<file path="src/rtl/mdu_pkg.sv">
// Shared definitions for the iterative multiply/divide unit: funct3 encodings,
// FSM state type and a most-negative-value helper.
package mdu_pkg;

  localparam logic [2:0] OP_MUL    = 3'b000;
  localparam logic [2:0] OP_MULH   = 3'b001;
  localparam logic [2:0] OP_MULHSU = 3'b010;
  localparam logic [2:0] OP_MULHU  = 3'b011;
  localparam logic [2:0] OP_DIV    = 3'b100;
  localparam logic [2:0] OP_DIVU   = 3'b101;
  localparam logic [2:0] OP_REM    = 3'b110;
  localparam logic [2:0] OP_REMU   = 3'b111;

  localparam int MAX_WIDTH = 128;

  typedef enum logic [1:0] {IDLE, CALC, DONE} state_t;

  // Two's-complement most-negative value for a given width, zero-extended.
  function automatic logic [MAX_WIDTH-1:0] most_neg(input int width);
    return {{(MAX_WIDTH-1){1'b0}}, 1'b1} << (width - 1);
  endfunction

endpackage

</file>
<file path="src/rtl/mdu_negate.sv">
// Conditional two's-complement negation, used both for operand magnitudes and
// for applying the result sign.
module mdu_negate #(
  parameter int WIDTH = 32
) (
  input  logic             neg,
  input  logic [WIDTH-1:0] din,
  output logic [WIDTH-1:0] dout
);

  assign dout = neg ? (~din + WIDTH'(1)) : din;

endmodule

</file>
<file path="src/rtl/mdu_iter.sv">
// Iterative radix-2 multiply / restoring divide unit for RV32M funct3 ops.
// Define MDU_DIV_EN to build the divider; otherwise ops 1xx return 0 in one cycle.
module mdu_iter
  import mdu_pkg::*;
#(
  parameter int WIDTH = 32,
  parameter int CNT_W = $clog2(WIDTH)
) (
  input  logic             clk,
  input  logic             rst_n,
  input  logic             flush,
  input  logic             in_valid,
  output logic             in_ready,
  input  logic [2:0]       op,
  input  logic [WIDTH-1:0] a,
  input  logic [WIDTH-1:0] b,
  output logic             out_valid,
  input  logic             out_ready,
  output logic [WIDTH-1:0] result,
  output logic             busy
);

  localparam logic [CNT_W-1:0] LAST = CNT_W'(WIDTH - 1);

  state_t             state, state_nxt;
  logic [CNT_W-1:0]   cnt;
  logic [2*WIDTH:0]   acc, acc_step;
  logic [WIDTH-1:0]   opnd;
  logic [2:0]         op_q;
  logic               neg_q;
  logic [WIDTH-1:0]   result_q;

  logic               a_neg, b_neg, neg_in, special;
  logic [WIDTH-1:0]   a_mag, b_mag, special_res, final_res;
  logic [WIDTH:0]     mul_sum;
  logic [2*WIDTH-1:0] fix_in, fix_out;

  assign in_ready  = (state == IDLE);
  assign out_valid = (state == DONE);
  assign busy      = (state == CALC);
  assign result    = result_q;

  assign a_neg  = a[WIDTH-1] && (op == OP_MULH || op == OP_MULHSU || op == OP_DIV || op == OP_REM);
  assign b_neg  = b[WIDTH-1] && (op == OP_MULH || op == OP_DIV || op == OP_REM);
  // The remainder follows the dividend; everything else follows the sign XOR.
  assign neg_in = (op == OP_REM) ? a_neg : (a_neg ^ b_neg);

  mdu_negate #(.WIDTH(WIDTH)) u_neg_a (.neg(a_neg), .din(a), .dout(a_mag));
  mdu_negate #(.WIDTH(WIDTH)) u_neg_b (.neg(b_neg), .din(b), .dout(b_mag));

  assign mul_sum = acc[2*WIDTH:WIDTH] + {1'b0, (acc[0] ? opnd : {WIDTH{1'b0}})};

`ifdef MDU_DIV_EN
  localparam logic [WIDTH-1:0] MOST_NEG = WIDTH'(most_neg(WIDTH));

  logic             div_zero, div_ovf;
  logic [2*WIDTH:0] div_shift;
  logic [WIDTH:0]   div_trial;

  assign div_zero    = (b == '0);
  assign div_ovf     = (op == OP_DIV || op == OP_REM) && (a == MOST_NEG) && (b == '1);
  assign special     = op[2] && (div_zero || div_ovf);
  assign special_res = op[1] ? (div_zero ? a : '0) : (div_zero ? '1 : a);

  // Top bit of the trial difference is the borrow: set means the divisor did not fit.
  assign div_shift = {acc[2*WIDTH-1:0], 1'b0};
  assign div_trial = div_shift[2*WIDTH:WIDTH] - {1'b0, opnd};

  always_comb begin
    acc_step = div_shift;
    if (!op_q[2])
      acc_step = {1'b0, mul_sum, acc[WIDTH-1:1]};
    else if (!div_trial[WIDTH])
      acc_step = {div_trial, div_shift[WIDTH-1:1], 1'b1};
  end

  assign fix_in = op_q[2] ? {{WIDTH{1'b0}}, (op_q[1] ? acc_step[2*WIDTH-1:WIDTH] : acc_step[WIDTH-1:0])}
                          : acc_step[2*WIDTH-1:0];
`else
  assign special     = op[2];
  assign special_res = '0;
  assign acc_step    = {1'b0, mul_sum, acc[WIDTH-1:1]};
  assign fix_in      = acc_step[2*WIDTH-1:0];
`endif

  // Divide results sit in the low half so one wide negator covers every op.
  mdu_negate #(.WIDTH(2*WIDTH)) u_fix (.neg(neg_q), .din(fix_in), .dout(fix_out));

  assign final_res = (op_q[2] || op_q == OP_MUL) ? fix_out[WIDTH-1:0] : fix_out[2*WIDTH-1:WIDTH];

  always_ff @(posedge clk or negedge rst_n) begin
    if (!rst_n) state <= IDLE;
    else        state <= state_nxt;
  end

  always_comb begin
    state_nxt = state;
    if (flush) begin
      state_nxt = IDLE;
    end else begin
      case (state)
        IDLE:    if (in_valid) state_nxt = special ? DONE : CALC;
        CALC:    if (cnt == LAST) state_nxt = DONE;
        DONE:    if (out_ready) state_nxt = IDLE;
        default: state_nxt = IDLE;
      endcase
    end
  end

  always_ff @(posedge clk or negedge rst_n) begin
    if (!rst_n) begin
      cnt      <= '0;
      acc      <= '0;
      opnd     <= '0;
      op_q     <= '0;
      neg_q    <= 1'b0;
      result_q <= '0;
    end else if (!flush) begin
      if (state == IDLE && in_valid) begin
        op_q  <= op;
        neg_q <= neg_in;
        cnt   <= '0;
        acc   <= {{(WIDTH+1){1'b0}}, (op[2] ? a_mag : b_mag)};
        opnd  <= op[2] ? b_mag : a_mag;
        if (special) result_q <= special_res;
      end else if (state == CALC) begin
        acc <= acc_step;
        cnt <= cnt + CNT_W'(1);
        if (cnt == LAST) result_q <= final_res;
      end
    end
  end

endmodule

</file>
<file path="config.mk">
export PLATFORM = ihp-sg13g2
export DESIGN_NAME = mdu_iter
export DESIGN_NICKNAME = d
export VERILOG_FILES = /design/src/rtl/mdu_pkg.sv /design/src/rtl/mdu_negate.sv /design/src/rtl/mdu_iter.sv
export SDC_FILE = /design/constraint.sdc
export NUM_CORES = 1
export LEC_CHECK = 0
export BUFFER_PORTS_ARGS = -buffer_cell sg13g2_buf_2
export CORE_UTILIZATION = 35
export DETAILED_ROUTE_END_ITERATION = 16
export PLACE_DENSITY_LB_ADDON = 0.1
export SYNTH_ARGS = -nofsm -noshare
export SYNTH_HDL_FRONTEND = slang
export SYNTH_SLANG_ARGS = --single-unit
</file>
<file path="constraint.sdc">
create_clock -name clk -period 4.1 [get_ports clk]
set_input_delay 0.82 -clock clk [delete_from_list [all_inputs] [get_ports clk]]
set_output_delay 0.82 -clock clk [all_outputs]
set_load 0.005 [all_outputs]
</file>
==> results of run 1 <==
[critical path: stages, from the launching register on]
cell,delay [ns]
dfrbpq_1,0.23
buf_1,0.17
buf_1,0.20
buf_2,0.17
buf_1,0.17
nand4_1,0.16
and3_1,0.16
nor3_1,0.20
a221oi_1,0.25
xnor2_1,0.20
and4_1,0.20
nand4_1,0.27
or4_1,0.35
nor4_2,0.24
nand4_1,0.20
o21ai_1,0.14
xnor2_1,0.12
o21ai_1,0.07
[state kept, by name, summed over array words and instances, names as in the netlist]
name	cells
acc	64
opnd	32
result	32
op_q	3
cnt	5
neg_q	1
state	2
[through the flow]
step	instances	instance area, sq um	hold slack, ns
floorplan	1860	23000	0.263
global placement	1889	23200	0.273
detailed placement	1889	23200	0.278
CTS	1949	24800	0.285
global route	1949	24800	0.301
finish	1949	24800	0.280
[worst paths after layout]
check                                      start                     end  slack (ns)  cells past startpoint
setup / recovery              acc[0]$_DFFE_PN0P_  result[31]$_DFFE_PN0P_        0.50                     17
hold / removal             result[5]$_DFFE_PN0P_   result[5]$_DFFE_PN0P_        0.28                      2
setup reg to reg              acc[0]$_DFFE_PN0P_  result[31]$_DFFE_PN0P_        0.50                     17
hold reg to reg            result[5]$_DFFE_PN0P_   result[5]$_DFFE_PN0P_        0.28                      2
max in group asynchronous                  rst_n  result[17]$_DFFE_PN0P_        2.40                      5
min in group asynchronous                  rst_n  result[31]$_DFFE_PN0P_        0.71                      1
[area by class of cell]
class / count / area (sq um) / area share [%]
multi-input cells: 1419 / 13900 / 56.2
flip-flops and latches: 139 / 6810 / 27.5
repair buffers: 269 / 2150 / 8.67
clock buffers: 49 / 1500 / 6.07
inverters: 62 / 337 / 1.36
clock inverters: 11 / 59.9 / 0.242
[logic make-up (layout without fill, tap and decap cells)]
family,after synthesis,after routing
and+or+nand+nor,718,718
AOI/OAI and AO/OA,497,497
buffers and inverters,302,391
xor gates and xnor gates,175,175
DFF,139,139
muxes,29,29
[cells in the final DEF, fill, tap and decap left out]
| cell | count |
|---|---|
| and4_1 | 3 |
| or3_1 | 16 |
| nor4_2 | 3 |
| buf_1 | 161 |
| a21oi_2 | 2 |
| nor3_2 | 1 |
| a21o_1 | 23 |
| nand2_1 | 260 |
| buf_16 | 16 |
| buf_8 | 33 |
| nand4_1 | 20 |
| nand3b_1 | 8 |
| o21ai_1 | 280 |
| or4_1 | 9 |
| mux2_1 | 29 |
| inv_1 | 73 |
| and3_1 | 16 |
| xor2_1 | 69 |
| xnor2_1 | 106 |
| nor2_1 | 160 |
| and2_1 | 39 |
| nor3_1 | 29 |
| a221oi_1 | 20 |
| nand2b_1 | 27 |
| a21oi_1 | 126 |
| or2_1 | 34 |
| dfrbpq_1 | 139 |
| nor4_1 | 10 |
| nor2b_1 | 34 |
| nand3_1 | 49 |
| buf_2 | 108 |
| a22oi_1 | 46 |
[where the power goes]
part	total, mW	switching, mW	internal [mW]
sequential	2.49	0.271	2.22
combinational	1.92	1.19	0.731
clock	1.69	0.519	1.16
total	6.10	1.98	4.12
[routing by layer]
layer | global-route usage [%] | vias up
Metal1 | - | 6444
Metal2 | 20.4 | 5623
Metal3 | 15.5 | 204
Metal4 | 0.298 | 2
Metal5 | 0 | -
==> flow_summary.yaml, run 1 <==
drt:
  initialDrtViolationCount: 802
  drc: 0
  routed-wl-metal3_microns: 27900
  ant_nets: 0
  vias: 12300
  first_pass_iters: 5
  dr.max_layer_used: "Metal5"
  wirelength_microns: 58000
  wl_metal4_microns: 1520
  via_per_inst: 6.30
  routedWlPerCell_microns: 29.8
  metal2_length_microns: 28600
job:
  cap_violations: 0
timing:
  slew_viol_final: 0
  slew_headroom_pct: 81.5
  worstMarginPinSlew_ns: 0.463
  finalSetupViolCount: 0
  fin_tns_setup_ns: 0
  post-route-min-period_ns: 3.60
  finalHoldViolCount: 0
  fin_skew_ns: 0.00800
  finalCritPeriodShare_pct: 87.9
  worst_slack_ns: 0.496
  rsz0062_at_grt: "no"
  max_freq_mhz: 277
  drv_fanout: 1
yosys:
  syn-cell-area_sq_mm: 0.0230
  synth_common_cells: "o21ai_1, nand2_1, buf_1"
  synth_nets: 1932
  synth.distinct_cells: 32
  synth_comb_area_leader: "simple AND/OR/NAND/NOR gates"
  synth_cells: 1860
  synth_xor_area_share_pct: 11.1
  ys_ff_latch: 139
  synth_most_common_cell: "o21ai_1"
  synth_compound_area_share_pct: 20.9
  syn_avg_cell_area_sq_um: 12.4
  yosysSeqAreaShare_pct: 29.6
  synth_top_area_share_pct: 29.6
  yosys.area_share.simple_pct: 26.4
  synth_top_flop_cell: "dfrbpq_1"
  synth-warning-count: 1
  synth_top_area_cell: "dfrbpq_1"
  muxShareOfSynthArea_pct: 2.29
  synth_area_leaders: "dfrbpq_1, o21ai_1, nand2_1"
pwr:
  power_mw: 6.10
  power_density_mw_per_mm2: 246
  p_leak_nw: 2590
  vdd_drop_max_v: 0.00567
floorplan:
  die-area_sq_mm: 0.0848
  die_h_microns: 291
  die_w_microns: 291
  nWellTaps: 0
  initial_utilization_pct: 35.5
  io_pins: 107
  core_area_sq_mm: 0.0648
  row_count: 67
layout:
  num-fill-cells: 4299
  final_util_pct: 38.2
  n_antenna_cell: 0
  drive_above_1_share_pct: 8.36
  syn_to_final_growth_pct: 7.81
  nNetsFinal: 2012
outcome:
  violations: "max-fanout violations"
  status: "complete, but fails checks"
global_routing:
  grt_usage_pct: 8.93
  grt_pass1_vias: 12700
  grt_antenna_before_repair: 0
  grt_pass1_wl_microns: 87600
  gr-total-overflow: 0
  grt_start_max_net_pins: 17
setup_path:
  worstPathArrival_ns: 3.86
  worstPathMaxFanout: 8
  required_ns: 4.36
  cp-end-kind: "register"
  crit_type: "register to register"
  start_kind: "register"
placed_design:
  io_buffers: 106
  dp_slack_ns: 0.515
  gp_congestion: 0.543
  hpwl_microns: 48300
clock_tree:
  post_cts_resize_count: 0
  cts.sinks: 139
  worstSkewPairLatency_ns: 0.38
  hold_buffers: 0
  htree_levels: 5
  path_clk_slew_ns: 0.03
  cts_buffer_depth: 3
  numCtsBuffers: 49
  cts_tree: "done"
  cts-root-buf: "buf_8"
  cts_setup_buffers: 0
min_path:
  worstHoldPathType: "register to register"
(Power assumes the default switching activity.)
==> inputs of run 2 (changes only) <==
- CTS_BUF_LIST: not set -> sg13g2_buf_8
- clock period: 4.1 -> 4.4 ns (I/O delays scaled with it)
==> run 2 against run 1 <==
Effect of this change:
- the flow still finishes with violations (max-fanout violations)
- fmax increased by 3.6%
- utilization decreased by 0.52 points
- combinational power decreased by 7%
- setup slack improved by 0.43 ns
- sequential power decreased by 6%
- sequential share of layout area increased by 0.38 points
- highest routed layer unchanged
- largest cell class unchanged
- critical endpoint unchanged
- clock skew about the same
- global-route usage about the same
- non-clock buffer count increased by 2
- final cell count increased by 0.10%
- hold slack about the same
==> flow_summary.yaml, run 2 (synthesized netlist as in run 1, its figures left out) <==
outcome:
  status: "complete, but fails checks"
  violations: "max-fanout violations"
min_path:
  whs_path_depth: 2
  hold_start: "result[9]$_DFFE_PN0P_"
  worstHoldPathType: "register to register"
  min_to: "result[9]$_DFFE_PN0P_"
timing:
  fin_tns_setup_ns: 0
  finalSetupViolCount: 0
  max_freq_mhz: 288
  worst_slack_ns: 0.922
  post-route-min-period_ns: 3.48
  slew_viol_final: 0
  finalCritPeriodShare_pct: 79.0
  fin_skew_ns: 0.00843
  slew_headroom_pct: 73.9
  drv_fanout: 1
  finalHoldViolCount: 0
  rsz0062_at_grt: "no"
  worstMarginPinSlew_ns: 0.655
floorplan:
  die-area_sq_mm: 0.0848
  row_count: 67
  die_w_microns: 291
  die_h_microns: 291
  nWellTaps: 0
  io_pins: 107
  initial_utilization_pct: 35.5
  core_area_sq_mm: 0.0648
setup_path:
  worstPathArrival_ns: 3.66
  start_kind: "register"
  rr_worst_depth: 16
  crit_type: "register to register"
  r2r_start: "acc[0]$_DFFE_PN0P_"
  r2r_end: "result[31]$_DFFE_PN0P_"
  worstPathMaxFanout: 8
  required_ns: 4.59
  cp-end-kind: "register"
  worst-r2r-setup-slack_ns: 0.92
drt:
  first_pass_iters: 4
  drc: 0
  routedWlPerCell_microns: 29.6
  initialDrtViolationCount: 651
  vias: 12400
  via_per_inst: 6.35
  ant_nets: 0
  wirelength_microns: 57700
pwr:
  vdd_drop_max_v: 0.00426
  power_density_mw_per_mm2: 219
  p_leak_nw: 2600
global_routing:
  grt_pass1_wl_microns: 87400
  gr-total-overflow: 0
  grt_usage_pct: 8.91
  grt_start_max_net_pins: 17
  grt_pass1_vias: 12700
  grt_antenna_before_repair: 0
clock_tree:
  cts.sinks: 139
  htree_levels: 5
  post_cts_resize_count: 0
  cts_tree: "done"
  worstSkewPairLatency_ns: 0.31
  path_clk_slew_ns: 0.03
  cts_buffer_depth: 3
  cts-root-buf: "buf_8"
  hold_buffers: 0
  numCtsBuffers: 49
  cts_setup_buffers: 0
layout:
  drive_above_1_share_pct: 8.25
  layout_common_cells: "o21ai_1, nand2_1, buf_1"
  num-fill-cells: 4374
  n_antenna_cell: 0
  largest_register_ffs: 64
  syn_to_final_growth_pct: 6.35
  multi_input_area_sq_mm: 0.0139
  seq_area_sq_mm: 0.00681
  final_common_cell: "o21ai_1"
  top_register: "acc"
  nNetsFinal: 2014
placed_design:
  io_buffers: 106
  dp_slack_ns: 0.679
  gp_congestion: 0.538
  hpwl_microns: 48400
job:
  cap_violations: 0
-- run 2: cell types whose count changed in the layout (fill, tap and decap cells not counted), sizes merged --
cell | before | now
buf | 318 | 320
-- run 2: worst max-delay path by stage --
| stage | cells past startpoint | to | startpoint | slack (ns) |
|---|---|---|---|---|
| finish | 16 | result[31]$_DFFE_PN0P_ | acc[0]$_DFFE_PN0P_ | 0.92 |
| global route | 16 | result[31]$_DFFE_PN0P_ | acc[0]$_DFFE_PN0P_ | 0.54 |
| detailed placement | 15 | acc[31]$_DFFE_PN0P_ | b[0] | 0.68 |
| floorplan | 19 | acc[31]$_DFFE_PN0P_ | b[0] | 1.23 |
| global placement | 15 | acc[31]$_DFFE_PN0P_ | b[0] | 0.70 |
| CTS | 16 | result[31]$_DFFE_PN0P_ | acc[0]$_DFFE_PN0P_ | 0.89 |
-- run 2: per-stage QoR --
stage / instance area, sq um / power [mW] / util, % / std cells / hold slack (ns)
floorplan: 23000 / 3.64 / - / 1860 / 0.263
global placement: 23200 / 4.13 / 35.9 / 1891 / 0.274
detailed placement: 23200 / 4.13 / 35.9 / 1891 / 0.277
CTS: 24400 / 5.38 / 37.7 / 1951 / 0.284
global route: 24400 / 5.70 / 37.7 / 1951 / 0.291
finish: 24400 / 5.35 / 37.7 / 1951 / 0.280
-- run 2: report_power, final --
group          internal [mW]  switching [mW]  total (mW)
Clock                  0.821           0.420        1.24
Sequential              2.07           0.257        2.33
Combinational          0.681            1.10        1.78
-- run 2: final cells by class --
| cell class | count | area share (%) |
|---|---|---|
| Clock buffer | 49 | 4.73 |
| Clock inverter | 11 | 0.245 |
| Multi-Input combinational cell | 1419 | 57.0 |
| Timing Repair Buffer | 271 | 8.83 |
| Inverter | 62 | 1.38 |
| Sequential cell | 139 | 27.9 |
-- run 2: metal layers --
layer	routed length (microns)	up-vias	share of wire [%]	GRT usage, %
Metal4	1150	4	2.0	0.106
Metal5	48	-	0.083	0
Metal1	-	6475	-	-
Metal3	27200	180	47	15.4
Metal2	29200	5733	51	20.6
-- run 2: worst max-delay path, stage by stage (launching register included) --
cell and delay [ns]:
dfrbpq_1 0.19, buf_1 0.16, buf_1 0.17, nand2b_1 0.11, o21ai_1 0.10, inv_1 0.04, a221oi_1 0.27, nand4_1 0.34
nor4_2 0.28, and4_1 0.27, nand4_1 0.28, or4_1 0.35, nor4_2 0.24, nand4_1 0.20, o21ai_1 0.14, xnor2_1 0.12
o21ai_1 0.07
==> inputs of run 3 (changes only) <==
- clock period: 4.4 -> 3.1 ns (I/O delays scaled with it)
==> run 3 against run 2 <==
Effect of this change:
- the run still ends with max-fanout violations unresolved
- wire length rose by 2.7%
- clock power rose by 43%
- sequential power rose by 41%
- critical endpoint is now result[22]$_DFFE_PN0P_
==> flow_summary.yaml, run 3 (synthesized netlist as in run 1, its figures left out) <==
outcome:
  status: "complete, but fails checks"
  violations: "max-fanout violations"
global_routing:
  grt_usage_pct: 9.08
  grt_pass1_vias: 12900
  grt_pass1_wl_microns: 88800
  grt_antenna_before_repair: 0
  grt_start_max_net_pins: 17
  gr-total-overflow: 0
clock_tree:
  path_clk_slew_ns: 0.02
  cts-root-buf: "buf_8"
  hold_buffers: 0
  cts.sinks: 139
  cts_buffer_depth: 3
  htree_levels: 5
  cts_tree: "done"
  worstSkewPairLatency_ns: 0.31
  numCtsBuffers: 49
timing:
  fin_skew_ns: 0.00619
  rsz0062_at_grt: "yes"
  drv_fanout: 1
  finalCritPeriodShare_pct: 92.6
  slew_viol_final: 0
  worstMarginPinSlew_ns: 0.556
  slew_headroom_pct: 77.8
  max_freq_mhz: 348
  fin_tns_setup_ns: 0
  post-route-min-period_ns: 2.87
  finalSetupViolCount: 0
  finalHoldViolCount: 0
  hold_ws_ns: 0.283
  worst_slack_ns: 0.230
layout:
  drive_above_1_share_pct: 9.01
  final_common_cell: "o21ai_1"
  nNetsFinal: 2116
  num-fill-cells: 4346
  syn_to_final_growth_pct: 10.0
  seq_area_sq_mm: 0.00681
  top_register: "acc"
  multi_input_area_sq_mm: 0.0139
  n_antenna_cell: 0
  largest_register_ffs: 64
  layout_common_cells: "o21ai_1, nand2_1, buf_1"
pwr:
  pwr-share-clk_pct: 22.7
  power_density_mw_per_mm2: 309
  pwr-share-comb_pct: 35.1
  p_leak_nw: 2550
  switching_power_mw: 2.60
  swShare_pct: 33.4
  pwr-share-seq_pct: 42.2
  vdd_drop_max_v: 0.0203
  intPower_mw: 5.20
placed_design:
  io_buffers: 106
  gp_congestion: 0.537
  hpwl_microns: 49600
  dp_slack_ns: 0.0924
floorplan:
  die_w_microns: 291
  io_pins: 107
  nWellTaps: 0
  row_count: 67
  initial_utilization_pct: 35.5
  core_area_sq_mm: 0.0648
  die_h_microns: 291
  die-area_sq_mm: 0.0848
drt:
  via_per_inst: 6.22
  routedWlPerCell_microns: 28.9
  vias: 12800
  wirelength_microns: 59200
  first_pass_iters: 5
  ant_nets: 0
  drc: 0
  initialDrtViolationCount: 648
setup_path:
  crit_type: "register to register"
  required_ns: 3.28
  worstPathMaxFanout: 8
  start_kind: "register"
  cp-end-kind: "register"
  worstPathArrival_ns: 3.05
min_path:
  worstHoldPathType: "register to register"
job:
  cap_violations: 0
==> run 3: cell types whose count changed in the layout (fill, tap and decap cells not counted), sizes merged <==
| cell | change |
|---|---|
| buf | +102 |
==> run 3: per-layer routing <==
layer | track usage, % | wire length [microns] | up-vias | share of wire (%)
Metal1 | - | - | 6666 | -
Metal2 | 20.9 | 29200 | 5874 | 49
Metal3 | 15.8 | 28500 | 227 | 48
Metal4 | 0.0605 | 1570 | 0 | 2.6
Metal5 | 0 | 0 | - | 0
==> run 3: what timing repair did <==
item | in CTS | in global routing
endpoints found under the setup margin | 0 | 8
resized for setup | 0 | 10
setup buffers | 0 | 26
endpoints found under the hold margin | 0 | 0
==> run 3: final timing paths <==
kind / start / to / slack (ns) / cells past startpoint
worst max-delay path: acc[0]$_DFFE_PN0P_ / result[22]$_DFFE_PN0P_ / 0.23 / 20
worst min-delay path: result[5]$_DFFE_PN0P_ / result[5]$_DFFE_PN0P_ / 0.28 / 2
worst max register to register: acc[0]$_DFFE_PN0P_ / result[22]$_DFFE_PN0P_ / 0.23 / 20
worst min register to register: result[5]$_DFFE_PN0P_ / result[5]$_DFFE_PN0P_ / 0.28 / 2
max in group asynchronous: rst_n / result[10]$_DFFE_PN0P_ / 1.73 / 4
min in group asynchronous: rst_n / opnd[5]$_DFFE_PN0P_ / 0.74 / 2
==> run 3: area by class of cell <==
cell class	count	area share, %
Clock buffer	49	4.57
Clock inverter	11	0.237
Inverter	62	1.33
Multi-Input combinational cell	1419	55.2
Sequential cell	139	26.9
Timing Repair Buffer	373	11.8
==> run 3: power groups by stage <==
stage	combinational (mW)	sequential [mW]	clock, mW
4_1_cts	2.68	3.30	1.80
3_5_place_dp	2.67	3.32	0
2_1_floorplan	2.15	3.01	0
6_report	2.74	3.29	1.77
3_3_place_gp	2.67	3.32	0
5_1_grt	3.05	3.35	1.90
==> run 3: through the flow <==
step                cell area, sq um  total power, mW  std cells  utilization [%]
floorplan                      23000             5.17       1860                -
global placement               23800             5.99       1967             36.8
detailed placement             23800             5.98       1967             36.8
CTS                            25100             7.78       2027             38.7
global route                   25300             8.30       2053             39.0
finish                         25300             7.80       2053             39.0
==> run 3: critical path, cell delays in order, from the launching register on <==
cell	delay (ns)
dfrbpq_1	0.24
buf_4	0.16
buf_1	0.09
and2_1	0.08
a22oi_1	0.09
a21o_1	0.15
a22oi_1	0.20
buf_1	0.12
and3_1	0.12
o21ai_1	0.08
a221oi_1	0.18
nand4_1	0.14
buf_2	0.13
or4_1	0.24
buf_1	0.11
nand3b_1	0.14
nand2_1	0.07
xnor2_1	0.09
o21ai_1	0.07
buf_1	0.14
o21ai_1	0.09
